<file path="src/rtl/bf_pkg.sv">
// rtl/bf_pkg.sv - shared constants, state encoding and edge-word layout for the Bellman-Ford controller
//
// Purpose: single home for the FSM state encoding, default sizes (node/edge/
// distance widths), the INF sentinel and the bit offsets of the {u,v,w}
// fields inside an edge-ROM word.
package bf_pkg;

  localparam int BF_NODES     = 32;
  localparam int BF_MAX_EDGES = 64;
  localparam int BF_DW        = 12;
  localparam int BF_NW        = 5;
  localparam int BF_EW        = 6;
  localparam int BF_INF       = (1 << (BF_DW - 1)) - 1;

  typedef enum logic [3:0] {
    IDLE,
    INIT,
    E_RD,
    U_RD,
    V_RD,
    CMP,
    WR,
    NEXT,
    CHECK,
    DONE
  } bf_state_e;

  // Largest positive value of a signed dw-bit distance; doubles as "unreached".
  function automatic int bf_inf(input int dw);
    return (1 << (dw - 1)) - 1;
  endfunction

  // Edge word is {u, v, w}: w in the low dw bits, v above it, u on top.
  function automatic int bf_w_lsb();
    return 0;
  endfunction

  function automatic int bf_v_lsb(input int dw);
    return dw;
  endfunction

  function automatic int bf_u_lsb(input int nw, input int dw);
    return nw + dw;
  endfunction

endpackage

</file>
<file path="src/rtl/bf_relax_unit.sv">
// rtl/bf_relax_unit.sv - combinational relax test and saturation-safe sum for one edge
//
// Purpose: decide whether edge (u,v,w) improves dist[v].
// Ports:
//   du_i    - dist[u], signed DW bits
//   dv_i    - dist[v], signed DW bits
//   w_i     - edge weight, signed DW bits
//   relax_o - 1 when du != INF, du+w < dv and du+w < INF
//   sum_o   - du+w truncated to DW bits (only meaningful when relax_o=1)
module bf_relax_unit
  import bf_pkg::*;
#(
  parameter int DW = BF_DW
) (
  input  logic [DW-1:0] du_i,
  input  logic [DW-1:0] dv_i,
  input  logic [DW-1:0] w_i,
  output logic          relax_o,
  output logic [DW-1:0] sum_o
);

  localparam logic [DW-1:0]        INF   = DW'(bf_inf(DW));
  localparam logic signed [DW:0]   INF_X = (DW + 1)'(bf_inf(DW));

  logic signed [DW:0] du_x;
  logic signed [DW:0] dv_x;
  logic signed [DW:0] w_x;
  logic signed [DW:0] sum_x;

  // One extra bit keeps du+w from wrapping, so the "< INF" test catches
  // sums that would overflow the stored width.
  always_comb begin
    du_x    = {du_i[DW-1], du_i};
    dv_x    = {dv_i[DW-1], dv_i};
    w_x     = {w_i[DW-1], w_i};
    sum_x   = du_x + w_x;
    relax_o = (du_i != INF) && (sum_x < dv_x) && (sum_x < INF_X);
    sum_o   = sum_x[DW-1:0];
  end

endmodule

</file>
<file path="src/rtl/bf_relax_ctrl.sv">
// rtl/bf_relax_ctrl.sv - Bellman-Ford shortest-path controller over external edge ROM and dist/pred RAMs
//
// Purpose: on start, initialise dist/pred for every node, then sweep the edge
// list relaxing edges until a pass makes no change or NODES-1 passes have run,
// followed by a write-free pass that flags a negative cycle.
// Ports:
//   clk, rst               - clock, asynchronous active-high reset
//   start, src_node        - solve request (accepted in IDLE/DONE), source node
//   num_edges              - number of valid edges in the ROM
//   edge_addr / edge_data  - edge ROM read, data {u,v,w} one cycle later
//   dist_addr/we/wdata/rdata - distance RAM, 1-cycle read latency
//   pred_we/addr/wdata     - predecessor RAM write port
//   busy, done, neg_cycle, iter_count - status
module bf_relax_ctrl
  import bf_pkg::*;
#(
  parameter int NODES     = BF_NODES,
  parameter int MAX_EDGES = BF_MAX_EDGES,
  parameter int DW        = BF_DW,
  localparam int NW       = $clog2(NODES),
  localparam int EW       = $clog2(MAX_EDGES)
) (
  input  logic                 clk,
  input  logic                 rst,
  input  logic                 start,
  input  logic [NW-1:0]        src_node,
  input  logic [EW:0]          num_edges,
  output logic [EW-1:0]        edge_addr,
  input  logic [2*NW+DW-1:0]   edge_data,
  output logic [NW-1:0]        dist_addr,
  output logic                 dist_we,
  output logic [DW-1:0]        dist_wdata,
  input  logic [DW-1:0]        dist_rdata,
  output logic                 pred_we,
  output logic [NW-1:0]        pred_addr,
  output logic [NW-1:0]        pred_wdata,
  output logic                 busy,
  output logic                 done,
  output logic                 neg_cycle,
  output logic [NW-1:0]        iter_count
);

  localparam int W_LSB = bf_w_lsb();
  localparam int V_LSB = bf_v_lsb(DW);
  localparam int U_LSB = bf_u_lsb(NW, DW);
  localparam logic [DW-1:0] INF       = DW'(bf_inf(DW));
  localparam logic [NW-1:0] LAST_NODE = NW'(NODES - 1);

  bf_state_e     state_q, state_d;
  logic [NW-1:0] node_q, node_d;
  logic [EW-1:0] eidx_q, eidx_d;
  logic [NW-1:0] src_q, src_d;
  logic [EW:0]   ne_q, ne_d;
  logic [NW-1:0] u_q, u_d;
  logic [NW-1:0] v_q, v_d;
  logic [DW-1:0] w_q, w_d;
  logic [DW-1:0] du_q, du_d;
  logic [DW-1:0] sum_q, sum_d;
  logic          chg_q, chg_d;   // current pass relaxed at least one edge
  logic          chk_q, chk_d;   // running the write-free negative-cycle pass
  logic          neg_q, neg_d;
  logic [NW-1:0] iter_q, iter_d;

  logic [NW-1:0] e_u, e_v;
  logic [DW-1:0] e_w;
  logic [EW:0]   eidx_nx;
  logic [NW-1:0] iter_nx;
  logic          relax;
  logic [DW-1:0] sum;

  assign e_u     = edge_data[U_LSB +: NW];
  assign e_v     = edge_data[V_LSB +: NW];
  assign e_w     = edge_data[W_LSB +: DW];
  assign eidx_nx = {1'b0, eidx_q} + {{EW{1'b0}}, 1'b1};
  assign iter_nx = iter_q + {{(NW-1){1'b0}}, 1'b1};

  // dist[v] arrives on dist_rdata during CMP and is consumed directly there.
  bf_relax_unit #(.DW(DW)) u_relax (
    .du_i    (du_q),
    .dv_i    (dist_rdata),
    .w_i     (w_q),
    .relax_o (relax),
    .sum_o   (sum)
  );

  always_ff @(posedge clk or posedge rst) begin
    if (rst) begin
      state_q <= IDLE;
      node_q  <= '0;
      eidx_q  <= '0;
      src_q   <= '0;
      ne_q    <= '0;
      u_q     <= '0;
      v_q     <= '0;
      w_q     <= '0;
      du_q    <= '0;
      sum_q   <= '0;
      chg_q   <= 1'b0;
      chk_q   <= 1'b0;
      neg_q   <= 1'b0;
      iter_q  <= '0;
    end else begin
      state_q <= state_d;
      node_q  <= node_d;
      eidx_q  <= eidx_d;
      src_q   <= src_d;
      ne_q    <= ne_d;
      u_q     <= u_d;
      v_q     <= v_d;
      w_q     <= w_d;
      du_q    <= du_d;
      sum_q   <= sum_d;
      chg_q   <= chg_d;
      chk_q   <= chk_d;
      neg_q   <= neg_d;
      iter_q  <= iter_d;
    end
  end

  always_comb begin
    state_d    = state_q;
    node_d     = node_q;
    eidx_d     = eidx_q;
    src_d      = src_q;
    ne_d       = ne_q;
    u_d        = u_q;
    v_d        = v_q;
    w_d        = w_q;
    du_d       = du_q;
    sum_d      = sum_q;
    chg_d      = chg_q;
    chk_d      = chk_q;
    neg_d      = neg_q;
    iter_d     = iter_q;
    edge_addr  = eidx_q;
    dist_addr  = '0;
    dist_we    = 1'b0;
    dist_wdata = '0;
    pred_we    = 1'b0;
    pred_addr  = '0;
    pred_wdata = '0;

    case (state_q)
      IDLE, DONE: begin
        if (start) begin
          state_d = INIT;
          node_d  = '0;
          eidx_d  = '0;
          src_d   = src_node;
          ne_d    = num_edges;
          iter_d  = '0;
          neg_d   = 1'b0;
          chg_d   = 1'b0;
          chk_d   = 1'b0;
        end
      end
      INIT: begin
        dist_addr  = node_q;
        dist_we    = 1'b1;
        dist_wdata = (node_q == src_q) ? '0 : INF;
        pred_we    = 1'b1;
        pred_addr  = node_q;
        pred_wdata = node_q;
        if (node_q == LAST_NODE) begin
          state_d = (ne_q == '0) ? DONE : E_RD;
        end else begin
          node_d = node_q + {{(NW-1){1'b0}}, 1'b1};
        end
      end
      E_RD: state_d = U_RD;
      U_RD: begin
        u_d       = e_u;
        v_d       = e_v;
        w_d       = e_w;
        dist_addr = e_u;
        state_d   = V_RD;
      end
      V_RD: begin
        du_d      = dist_rdata;
        dist_addr = v_q;
        state_d   = CMP;
      end
      CMP: begin
        sum_d = sum;
        if (relax) begin
          if (chk_q) begin
            neg_d   = 1'b1;
            state_d = DONE;
          end else begin
            state_d = WR;
          end
        end else begin
          state_d = NEXT;
        end
      end
      WR: begin
        dist_addr  = v_q;
        dist_we    = 1'b1;
        dist_wdata = sum_q;
        pred_we    = 1'b1;
        pred_addr  = v_q;
        pred_wdata = u_q;
        chg_d      = 1'b1;
        state_d    = NEXT;
      end
      NEXT: begin
        if (eidx_nx == ne_q) begin
          eidx_d = '0;
          if (chk_q) begin
            state_d = DONE;
          end else begin
            iter_d = iter_nx;
            chg_d  = 1'b0;
            if (!chg_q)                  state_d = DONE;
            else if (iter_nx == LAST_NODE) state_d = CHECK;
            else                         state_d = E_RD;
          end
        end else begin
          eidx_d  = eidx_nx[EW-1:0];
          state_d = E_RD;
        end
      end
      CHECK: begin
        chk_d   = 1'b1;
        state_d = E_RD;
      end
      default: state_d = IDLE;
    endcase
  end

  assign busy       = (state_q != IDLE) && (state_q != DONE);
  assign done       = (state_q == DONE);
  assign neg_cycle  = neg_q;
  assign iter_count = iter_q;

endmodule

</file>
<file path="config.mk">
export PLATFORM = ihp-sg13g2
export DESIGN_NAME = bf_relax_ctrl
export DESIGN_NICKNAME = d
export VERILOG_FILES = /design/src/rtl/bf_pkg.sv /design/src/rtl/bf_relax_unit.sv /design/src/rtl/bf_relax_ctrl.sv
export SDC_FILE = /design/constraint.sdc
export NUM_CORES = 1
export LEC_CHECK = 0
export ABC_CLOCK_PERIOD_IN_PS = 2200
export BUFFER_PORTS_ARGS = -buffer_cell sg13g2_buf_4
export CORE_ASPECT_RATIO = 0.5
export CORE_MARGIN = 25
export CORE_UTILIZATION = 52
export DETAILED_ROUTE_END_ITERATION = 7
export MAX_ROUTING_LAYER = Metal4
export PLACE_DENSITY_LB_ADDON = 0.2
export SETUP_SLACK_MARGIN = 0.5
export SLEW_MARGIN = 20
export SYNTH_ARGS = -nofsm -noshare
export SYNTH_HDL_FRONTEND = slang
export SYNTH_HIERARCHICAL = 1
export SYNTH_SLANG_ARGS = --single-unit
export TNS_END_PERCENT = 5
</file>
<file path="constraint.sdc">
create_clock -name clk -period 2.2 [get_ports clk]
set_clock_uncertainty 0.1 [all_clocks]
set_input_delay 0.22 -clock clk [delete_from_list [all_inputs] [get_ports clk]]
set_output_delay 0.22 -clock clk [all_outputs]
set_load 0.01 [all_outputs]
</file>
==> impl_metrics.csv, run 1 <==
group,metric,value,unit
worst_setup_path,crit_chain,"buf_2, nor2_2, or4_1, buf_1, a21oi_2, nor3_1, a221oi_1, a21oi_1, or4_1, and4_1, or3_1, or3_1, nand3_1, nand2_2, mux2_1, a221oi_1, a21oi_1",
synth,synth.distinct_cells,35,
power,power_switching_share,30.3,%
synth,synth_cells,539,
sta,setup_viol,5,
floorplan,nWellTaps,0,
sta,final.period_utilization,114,%
sta,slew_headroom,77.6,%
cts,clk_pin_slew,0.03,ns
placement,pre_cts_ws,-0.255,ns
power,p_sw,2660,uW
worst_setup_path,criticalPathCategory,"reg2reg",
layout,drive_gt1_share,20.8,%
synth,netlist_area,8950,sq um
placement,gp_congestion,0.610,
global_route,grt_use_total,11.1,%
flow_run,max_cap_violations,0,
global_route,grt_max_degree,17,
worst_setup_path,critPathSlowestCell,"or4_1",
worst_setup_path,critical_path_arrival,2.58,ns
floorplan,coreArea,16800,sq um
run_status,violations,"fanout limit, setup timing",
layout,antennaDiodeCount,0,
power,power_density,697,nW/um^2
worst_setup_path,crit_path_end_kind,"register",
power,irDropWorstVdd,10.7,mV
cts,cts_sinks,81,
synth,avgSynthCellArea,16.6,sq um
worst_setup_path,crit_fanout,5,
sta,finalHoldViolations,0,
sta,rsz0062_at_grt,"yes",
power,leakage,0.377,uW
detailed_routing,ant_nets,0,
global_route,grt_pass1_vias,4730,
cts,clk_path_buf_depth,2,
floorplan,start_util,53.4,%
detailed_routing,routedWlPerCell,26.1,um
synth,dominantRegCellSynth,"dfrbpq_1",
worst_setup_path,start_kind,"register",
sta,fmax,398,MHz
run_status,outcome,"finished, violations left",
sta,fin_tns_setup,-1.28,ns
layout,syn_to_final_growth,40.5,%
power,internal_power,6110,uW
sta,fin_ws,-0.313,ns
placement,port_buffers,91,
detailed_routing,drt_first_pass_iters,4,
worst_setup_path,path_buf_inv,2,
cts,insertion_delay,0.30,ns
detailed_routing,totalWireLength,20400,um
detailed_routing,drc_errors,0,
worst_hold_path,holdCritPathClass,"in2reg",
synth,seq_area_frac_synth,44.3,%
synth,synth-seq-cells,81,
floorplan,ios,92,
floorplan,dieArea,33600,sq um
global_route,grt_pass1_wl,31200,um
sta,slew_violations,0,
synth,synth_nets,588,
global_route,antenna_found_initial,0,
power,power_frac_seq,37.1,%
cts,numCtsBuffers,17,
power,power_frac_comb,44.4,%
cts,htreeDepth,4,
sta,drv_fanout,1,
layout,fin_nets,818,
floorplan,die_w,236,um
detailed_routing,avgViaCountPerCell,6.07,
placement,dp_hpwl,14900,um
worst_setup_path,cpLargestDelayFamily,"simple AND/OR/NAND/NOR gates",
floorplan,die_h,143,um
synth,yosys_warnings,4,
cts,cts_root_buffer,"buf_8",
sta,worstMarginPinSlew,0.562,ns
cts,cts_tree,"built",
layout,final_cells,782,
worst_setup_path,slowest_delay,0.25,ns
sta,min_period,2.51,ns
worst_setup_path,required,2.27,ns
power,p_clk_share,18.4,%
floorplan,num_rows,24,
detailed_routing,num_vias,4749,
detailed_routing,drtIter0Drc,409,
global_route,grt_overflow,0,
layout,final_core_utilization,75.0,%
placement,place_inst,706,
==> what timing repair did <==
action / in CTS / in global routing
setup endpoints to repair: 44 / 51
setup buffers: 14 / 5
gates resized for setup: 33 / 38
hold buffers: 13 / 12
pin swaps: 31 / 40
endpoints found under the hold margin: 13 / 12
==> through the flow <==
stage / total power, uW / hold slack, ns / cell area [sq um]
after floorplan: 5360 / 0.192 / 8960
after global placement: 6500 / 0.205 / 10800
after detailed placement: 6580 / 0.205 / 10800
after CTS: 8430 / 0.000686 / 12100
after global routing: 9300 / 0.000555 / 12600
final: 8770 / 0.0178 / 12600
==> per-layer routing <==
layer   GRT usage [%]  vias to the layer above  wire [um]
Metal5              -                        -          0
Metal4              0                        0        737
Metal3           11.7                      137       8140
Metal2           21.4                     2170      11600
Metal1              -                     2442          -
==> placed cells by master, fill, tap and decap left out, types with 25 or more instances in the layout <==
| cell | instances |
|---|---|
| buf_1 | 101 |
| dlygate4sd3_1 | 25 |
| o21ai_1 | 35 |
| inv_1 | 59 |
| buf_8 | 28 |
| mux2_1 | 60 |
| a21o_1 | 32 |
| a22oi_1 | 25 |
| nor2_1 | 28 |
| buf_4 | 69 |
| dfrbpq_1 | 69 |
| nand2_1 | 27 |
==> sequential cells by signal (all words and copies together) (netlist names), 6 cells and up <==
signal,flops
sum_q,12
du_q,12
edge_addr,6
ne_q,7
w_q,12
==> Yosys cell counts, drive strengths merged, types with 9 or more instances <==
library cell | n | area share, %
xor2 | 20 | 3.2
or2 | 12 | 1.2
dfrbpq | 81 | 44
a22oi | 25 | 3.0
xnor2 | 14 | 2.3
nand2b | 10 | 1.1
inv | 46 | 2.8
mux2 | 60 | 12
o21ai | 35 | 3.5
buf | 25 | 2.5
nor2 | 33 | 2.8
nand2 | 29 | 2.4
and2 | 9 | 0.91
nand3 | 13 | 1.3
nor3 | 24 | 2.5
a221oi | 11 | 1.8
a21o | 32 | 4.5
a21oi | 18 | 1.9
==> cell type report <==
type	count	area, sq um
Multi-Input combinational cell	387	4560
Fill cell	705	4180
Sequential cell	81	3990
Timing Repair Buffer	236	2940
Clock buffer	17	749
Inverter	46	254
Clock inverter	15	81.6
==> power groups by stage <==
| stage | clock [uW] | sequential (uW) | combinational (uW) |
|---|---|---|---|
| 5_1_grt | 1700 | 3320 | 4280 |
| 3_3_place_gp | 0 | 3230 | 3270 |
| 3_5_place_dp | 0 | 3250 | 3330 |
| 4_1_cts | 1630 | 3240 | 3560 |
| 2_1_floorplan | 0 | 3160 | 2190 |
| 6_report | 1620 | 3260 | 3900 |
==> final timing paths <==
| check | start | endpoint | slack, ns | cells past startpoint |
|---|---|---|---|---|
| min reg2reg | u_q[2] | u_q[2] | 0.22 | 1 |
| max in group asynchronous | rst | node_q[4] | 1.26 | 5 |
| max | du_q[1] | state_q[1] | -0.31 | 17 |
| min in group asynchronous | rst | ne_q[0] | 0.31 | 3 |
| min | edge_data[10] | w_q[10] | 0.02 | 2 |
| max reg2reg | du_q[1] | state_q[1] | -0.31 | 17 |
==> cells by family (layout without fill, tap and decap cells) <==
group | Yosys count | count (layout) | synth area share (%)
simple gates | 172 | 172 | 17.9
compound gates | 121 | 121 | 14.8
mux | 60 | 60 | 12.2
buf+inv | 71 | 314 | 5.31
flops | 81 | 81 | 44.3
xor+xnor | 34 | 34 | 5.51
Power figures use the tool's default switching activity.
==> run 2, diff against run 1 <==
--- a/config.mk
+++ b/config.mk
@@ -5,11 +5,12 @@
 export SDC_FILE = /design/constraint.sdc
 export NUM_CORES = 1
 export LEC_CHECK = 0
+export ABC_AREA = 1
 export ABC_CLOCK_PERIOD_IN_PS = 2200
 export BUFFER_PORTS_ARGS = -buffer_cell sg13g2_buf_4
 export CORE_ASPECT_RATIO = 0.5
 export CORE_MARGIN = 25
-export CORE_UTILIZATION = 52
+export CORE_UTILIZATION = 51
 export DETAILED_ROUTE_END_ITERATION = 7
 export MAX_ROUTING_LAYER = Metal4
 export PLACE_DENSITY_LB_ADDON = 0.2
==> impl_metrics.csv, run 2 <==
group,metric,value,unit
run_status,outcome,"finished, violations left",
run_status,violations,"fanout limit",
power,internal_power,5470,uW
sta,setup_viol,0,
power,power_density,694,nW/um^2
synth,avgSynthCellArea,14.5,sq um
worst_setup_path,crit_path_end_kind,"register",
worst_hold_path,hold_path_depth,3,
detailed_routing,drtIter0Drc,222,
worst_setup_path,path_buf_inv,3,
synth,yosysMostFrequentCell,"nand2_1",
power,p_total,8030,uW
layout,antennaDiodeCount,0,
worst_hold_path,holdCritPathClass,"in2reg",
synth,synth_area_leaders,"dfrbpq_1 (46%), nand2_1 (10%), mux2_1 (7.0%), inv_1 (5.3%), nor2_1 (4.3%)",
sta,worstMarginPinSlew,0.288,ns
worst_setup_path,r2r_setup_slack,0.03,ns
worst_setup_path,required,2.27,ns
synth,seq_area_frac_synth,46.2,%
cts,clk_path_buf_depth,2,
worst_setup_path,start_kind,"register",
placement,place_inst,706,
worst_setup_path,critPathSlowestCell,"dfrbpq_2",
sta,drv_fanout,1,
power,power_switching_share,31.9,%
synth,synth_nets,644,
layout,final_cell_mix,"nand2_1 (109), inv_1 (97), buf_4 (91)",
floorplan,die_w,234,um
global_route,grt_pass1_wl,28700,um
sta,fmax,460,MHz
layout,final_cells,788,
synth,synth.distinct_cells,31,
power,irDropWorstVdd,6.86,mV
global_route,grt_max_degree,17,
synth,synth_top_area_share,46.2,%
synth,yosys-top-cells-count,"nand2_1 (119), inv_1 (83), dfrbpq_1 (81)",
layout,fin_nets,824,
detailed_routing,routedWlPerCell,24.0,um
detailed_routing,totalWireLength,18900,um
layout,final_core_utilization,72.8,%
global_route,grt_overflow,0,
cts,htreeDepth,4,
power,power_frac_seq,39.0,%
synth,netlist_area,8600,sq um
detailed_routing,drt_first_pass_iters,4,
cts,cts_tree,"built",
power,leakage,0.368,uW
cts,cts_root_buffer,"buf_8",
worst_setup_path,rr_startpoint,"w_q[1]",
placement,gp_congestion,0.603,
sta,final.period_utilization,98.8,%
global_route,grt_use_total,10.5,%
worst_setup_path,cpMostUsedCell,"nand2_1",
layout,largest_registers,"du_q (12), sum_q (12), w_q (12)",
floorplan,coreArea,15900,sq um
worst_setup_path,worstReg2RegEnd,"state_q[0]",
cts,insertion_delay,0.30,ns
layout,syn_to_final_growth,34.6,%
worst_hold_path,worstHoldStart,"num_edges[6]",
sta,fin_tns_setup,0,ns
flow_run,max_cap_violations,0,
power,power_frac_comb,40.8,%
cts,numCtsBuffers,17,
floorplan,nWellTaps,0,
floorplan,num_rows,23,
power,p_clk_share,20.2,%
floorplan,ios,92,
global_route,antenna_found_initial,0,
synth,yosys_warnings,4,
worst_setup_path,criticalPathCategory,"reg2reg",
worst_setup_path,crit_fanout,4,
global_route,grt_pass1_vias,4383,
detailed_routing,drc_errors,0,
synth,synth_cells,595,
sta,rsz0062_at_grt,"yes",
sta,slew_violations,0,
placement,dp_hpwl,14300,um
detailed_routing,avgViaCountPerCell,5.61,
detailed_routing,num_vias,4422,
worst_setup_path,slowest_delay,0.21,ns
layout,fillCellCount,731,
worst_hold_path,holdPathEnd,"ne_q[6]",
synth,synth-seq-cells,81,
layout,final_common_cell,"nand2_1",
worst_setup_path,cpLargestDelayFamily,"simple AND/OR/NAND/NOR gates",
placement,port_buffers,91,
worst_setup_path,worst_r2r_path_depth,26,
floorplan,dieArea,33100,sq um
sta,finalHoldViolations,0,
cts,cts_sinks,81,
cts,clk_pin_slew,0.03,ns
layout,drive_gt1_share,23.4,%
sta,min_period,2.17,ns
power,p_sw,2560,uW
detailed_routing,ant_nets,0,
floorplan,start_util,54.1,%
synth,synth_area_leader_cell,"dfrbpq_1",
floorplan,die_h,142,um
sta,slew_headroom,88.5,%
synth,dominantRegCellSynth,"dfrbpq_1",
worst_setup_path,critical_path_arrival,2.24,ns
run 2: power by group through the flow:
stage / Sequential [uW] / Combinational (uW) / Clock [uW]
floorplan: 3060 / 2010 / 0
global placement: 3130 / 2720 / 0
detailed placement: 3150 / 2810 / 0
CTS: 3130 / 3030 / 1640
global route: 3190 / 3610 / 1690
finish: 3130 / 3270 / 1620
run 2: kinds of logic after synthesis:
kind of cell | share of synthesized area (%)
simple gates | 26.9
buf+inv | 7.01
compound gates | 9.13
flops | 46.2
mux | 6.96
xor+xnor | 3.88
run 2: metrics by stage:
step	hold slack, ns	area (sq um)	worst slack [ns]
2_1_floorplan	0.166	8610	0.257
3_3_place_gp	0.176	10100	0.0820
3_5_place_dp	0.185	10100	-0.0543
4_1_cts	0.000910	11400	0.0958
5_1_grt	0.00118	11600	-0.140
6_report	0.0171	11600	0.0268
run 2: worst max-delay path by stage:
stage | cells after the start | slack, ns | startpoint | end
6_report | 26 | 0.03 | w_q[1] | state_q[0]
4_1_cts | 24 | 0.1 | du_q[0] | state_q[0]
2_1_floorplan | 22 | 0.26 | du_q[1] | state_q[1]
3_5_place_dp | 23 | -0.05 | du_q[0] | state_q[1]
5_1_grt | 26 | -0.14 | du_q[0] | state_q[0]
3_3_place_gp | 22 | 0.08 | du_q[1] | state_q[1]
run 2: layer usage:
| metal | routed length (um) | up-vias | GRT usage, % | share of wire (%) |
|---|---|---|---|---|
| Metal1 | - | 2352 | - | - |
| Metal2 | 10800 | 1991 | 19.4 | 57 |
| Metal3 | 7760 | 79 | 11.5 | 41 |
| Metal4 | 414 | 0 | 0.0810 | 2.2 |
| Metal5 | 0 | - | - | 0 |
run 2: timing repair:
| action | CTS | global route |
|---|---|---|
| endpoints found under the hold margin | 17 | 4 |
| endpoints found under the setup margin | 38 | 44 |
| resized for setup | 9 | 28 |
| setup buffers | 22 | 7 |
| pin swaps | 11 | 23 |
| hold buffers | 17 | 4 |
| cloned | 0 | 0 |
run 2: final cells by class:
class / count / area, sq um / area share (%)
clock inverter: 15 / 81.6 / 0.705
multi-input combinational: 415 / 4120 / 35.6
sequential: 81 / 3980 / 34.4
inverter: 85 / 468 / 4.04
clock buffer: 17 / 749 / 6.47
timing repair buffer: 175 / 2180 / 18.8
run 2: worst register-to-register path, stage delays in order (launching register included):
cell and delay, ns:
dfrbpq_2 0.21, nor2_2 0.05, o21ai_1 0.15, nand2_2 0.09
buf_1 0.08, buf_1 0.07, buf_2 0.08, nand3_1 0.07
nand3b_1 0.11, nand2_1 0.06, nand2_1 0.05, nand2_1 0.05
nand2_2 0.06, nand2_2 0.05, nand2_2 0.05, nor2_2 0.05
nor2_2 0.04, nor2b_1 0.06, nand2_1 0.06, nand2_1 0.04
nand3_1 0.07, nor2b_1 0.09, nor2_2 0.08, a21oi_2 0.07
nor3_2 0.04, nor2b_1 0.07, a22oi_1 0.07
==> run 3, diff against run 2 <==
--- a/config.mk
+++ b/config.mk
@@ -10,7 +10,7 @@
 export BUFFER_PORTS_ARGS = -buffer_cell sg13g2_buf_4
 export CORE_ASPECT_RATIO = 0.5
 export CORE_MARGIN = 25
-export CORE_UTILIZATION = 51
+export CORE_UTILIZATION = 31
 export DETAILED_ROUTE_END_ITERATION = 7
 export MAX_ROUTING_LAYER = Metal4
 export PLACE_DENSITY_LB_ADDON = 0.2
==> impl_metrics.csv, run 3 (synthesized netlist as in run 2, its figures left out) <==
group,metric,value,unit
layout,final_core_utilization,43.4,%
layout,largest_registers,"du_q (12), sum_q (12), w_q (12)",
layout,syn_to_final_growth,34.2,%
worst_setup_path,criticalPathCategory,"reg2reg",
run_status,violations,"fanout limit",
placement,port_buffers,91,
cts,htreeDepth,4,
cts,clk_pin_slew,0.03,ns
floorplan,ios,92,
sta,final.period_utilization,95.8,%
sta,min_period,2.11,ns
detailed_routing,totalWireLength,18700,um
worst_setup_path,crit_fanout,3,
power,irDropWorstVdd,14.2,mV
sta,worstMarginPinSlew,0.272,ns
layout,antennaDiodeCount,0,
global_route,antenna_found_initial,0,
cts,clk_path_buf_depth,2,
cts,numCtsBuffers,17,
global_route,grt_pass1_wl,29500,um
global_route,grt_use_total,7.31,%
detailed_routing,routedWlPerCell,23.8,um
layout,fin_nets,819,
floorplan,start_util,32.3,%
sta,fmax,474,MHz
detailed_routing,avgViaCountPerCell,5.36,
floorplan,num_rows,30,
placement,dp_hpwl,15000,um
cts,cts_tree,"built",
detailed_routing,drt_first_pass_iters,6,
detailed_routing,drc_errors,0,
worst_setup_path,critical_path_arrival,2.17,ns
detailed_routing,ant_nets,0,
layout,drive_gt1_share,21.6,%
worst_setup_path,required,2.26,ns
layout,fillCellCount,1667,
run_status,outcome,"finished, violations left",
floorplan,die_w,286,um
floorplan,dieArea,47900,sq um
sta,setup_viol,0,
sta,rsz0062_at_grt,"yes",
layout,final_cell_mix,"nand2_1 (115), inv_1 (96), buf_4 (91)",
sta,slew_headroom,89.2,%
worst_setup_path,crit_path_end_kind,"register",
floorplan,die_h,168,um
detailed_routing,num_vias,4200,
cts,cts_root_buffer,"buf_8",
floorplan,nWellTaps,0,
flow_run,max_cap_violations,0,
floorplan,coreArea,26600,sq um
worst_setup_path,start_kind,"register",
power,leakage,1.02,uW
power,power_density,670,nW/um^2
placement,gp_congestion,0.560,
sta,holdWs,0.0222,ns
global_route,grt_overflow,0,
layout,final_common_cell,"nand2_1",
cts,insertion_delay,0.30,ns
global_route,grt_max_degree,17,
global_route,grt_pass1_vias,4452,
worst_hold_path,holdCritPathClass,"in2reg",
detailed_routing,drtIter0Drc,230,
sta,slew_violations,0,
cts,cts_sinks,81,
sta,drv_fanout,1,
sta,finalHoldViolations,0,
-- run 3: cell count changes in the layout (fill, tap and decap cells not counted), sizes merged --
cell	change
dlygate4sd3	+6
buf	-11
-- run 3: area by class of cell --
type / instances / area [sq um] / area share (%)
repair buffers: 170 / 2160 / 18.8
clock buffers: 17 / 749 / 6.49
inverters: 85 / 470 / 4.07
flip-flops and latches: 81 / 3980 / 34.5
multi-input cells: 415 / 4100 / 35.5
clock inverters: 15 / 81.6 / 0.708
-- run 3: worst paths after layout --
check	startpoint	to	slack, ns	cells after the start
max in group asynchronous	rst	ne_q[5]	1.35	4
max	w_q[1]	state_q[1]	0.09	26
min in group asynchronous	rst	node_q[0]	0.09	2
min	edge_data[20]	u_q[3]	0.02	3
min reg2reg	sum_q[11]	sum_q[11]	0.19	2
max reg2reg	w_q[1]	state_q[1]	0.09	26
-- run 3: layer usage --
metal   share of wire [%]  wire length (um)  up-vias  track usage [%]
Metal2                 60             11200     1803             14.1
Metal3                 39              7250       49             7.74
Metal1                  -                 -     2348                -
Metal5                  0                 0        -                -
Metal4                1.4               257        0                0
-- run 3: critical path: stages (launching register included) --
cell and delay, ns:
dfrbpq_2 0.20, nor2_2 0.04, o21ai_1 0.15, nand2_2 0.08, buf_1 0.08, buf_1 0.06
buf_1 0.09, nand2_2 0.06, nor2_1 0.05, a21oi_1 0.07, nand2_1 0.06, nand2_1 0.04
nand2_1 0.05, nand2_1 0.03, nand2_1 0.04, nand2_1 0.04, nor2_2 0.03, nor2_1 0.06
nor2b_1 0.04, nand2_1 0.03, nand2_1 0.05, nand3_1 0.04, nor2b_1 0.04, nor2_2 0.11
a21oi_2 0.09, nor4_2 0.14, a21oi_1 0.09
-- run 3: through the flow --
stage          TNS (ns)  cell area [sq um]  total power, uW  cells  setup WS, ns
6_report              0              11500             7740    783        0.0918
5_1_grt          -0.669              11500             8290    783        -0.162
4_1_cts               0              11400             7750    776         0.140
3_5_place_dp          0              10000             5950    706       0.00271
3_3_place_gp          0              10000             5920    706        0.0986
2_1_floorplan         0               8610             5060    595         0.257
-- run 3: what timing repair did --
item | 4_1_cts | 5_1_grt
setup endpoints to repair | 36 | 50
endpoints found under the hold margin | 20 | 7
pin swaps | 12 | 14
setup buffers | 18 | 0
hold buffers | 20 | 7
gates resized for setup | 8 | 15
-- run 3: power breakdown --
group | switching (uW) | internal (uW)
Sequential | 284 | 2850
Clock | 513 | 1110
Combinational | 1600 | 1380
Total | 2400 | 5340
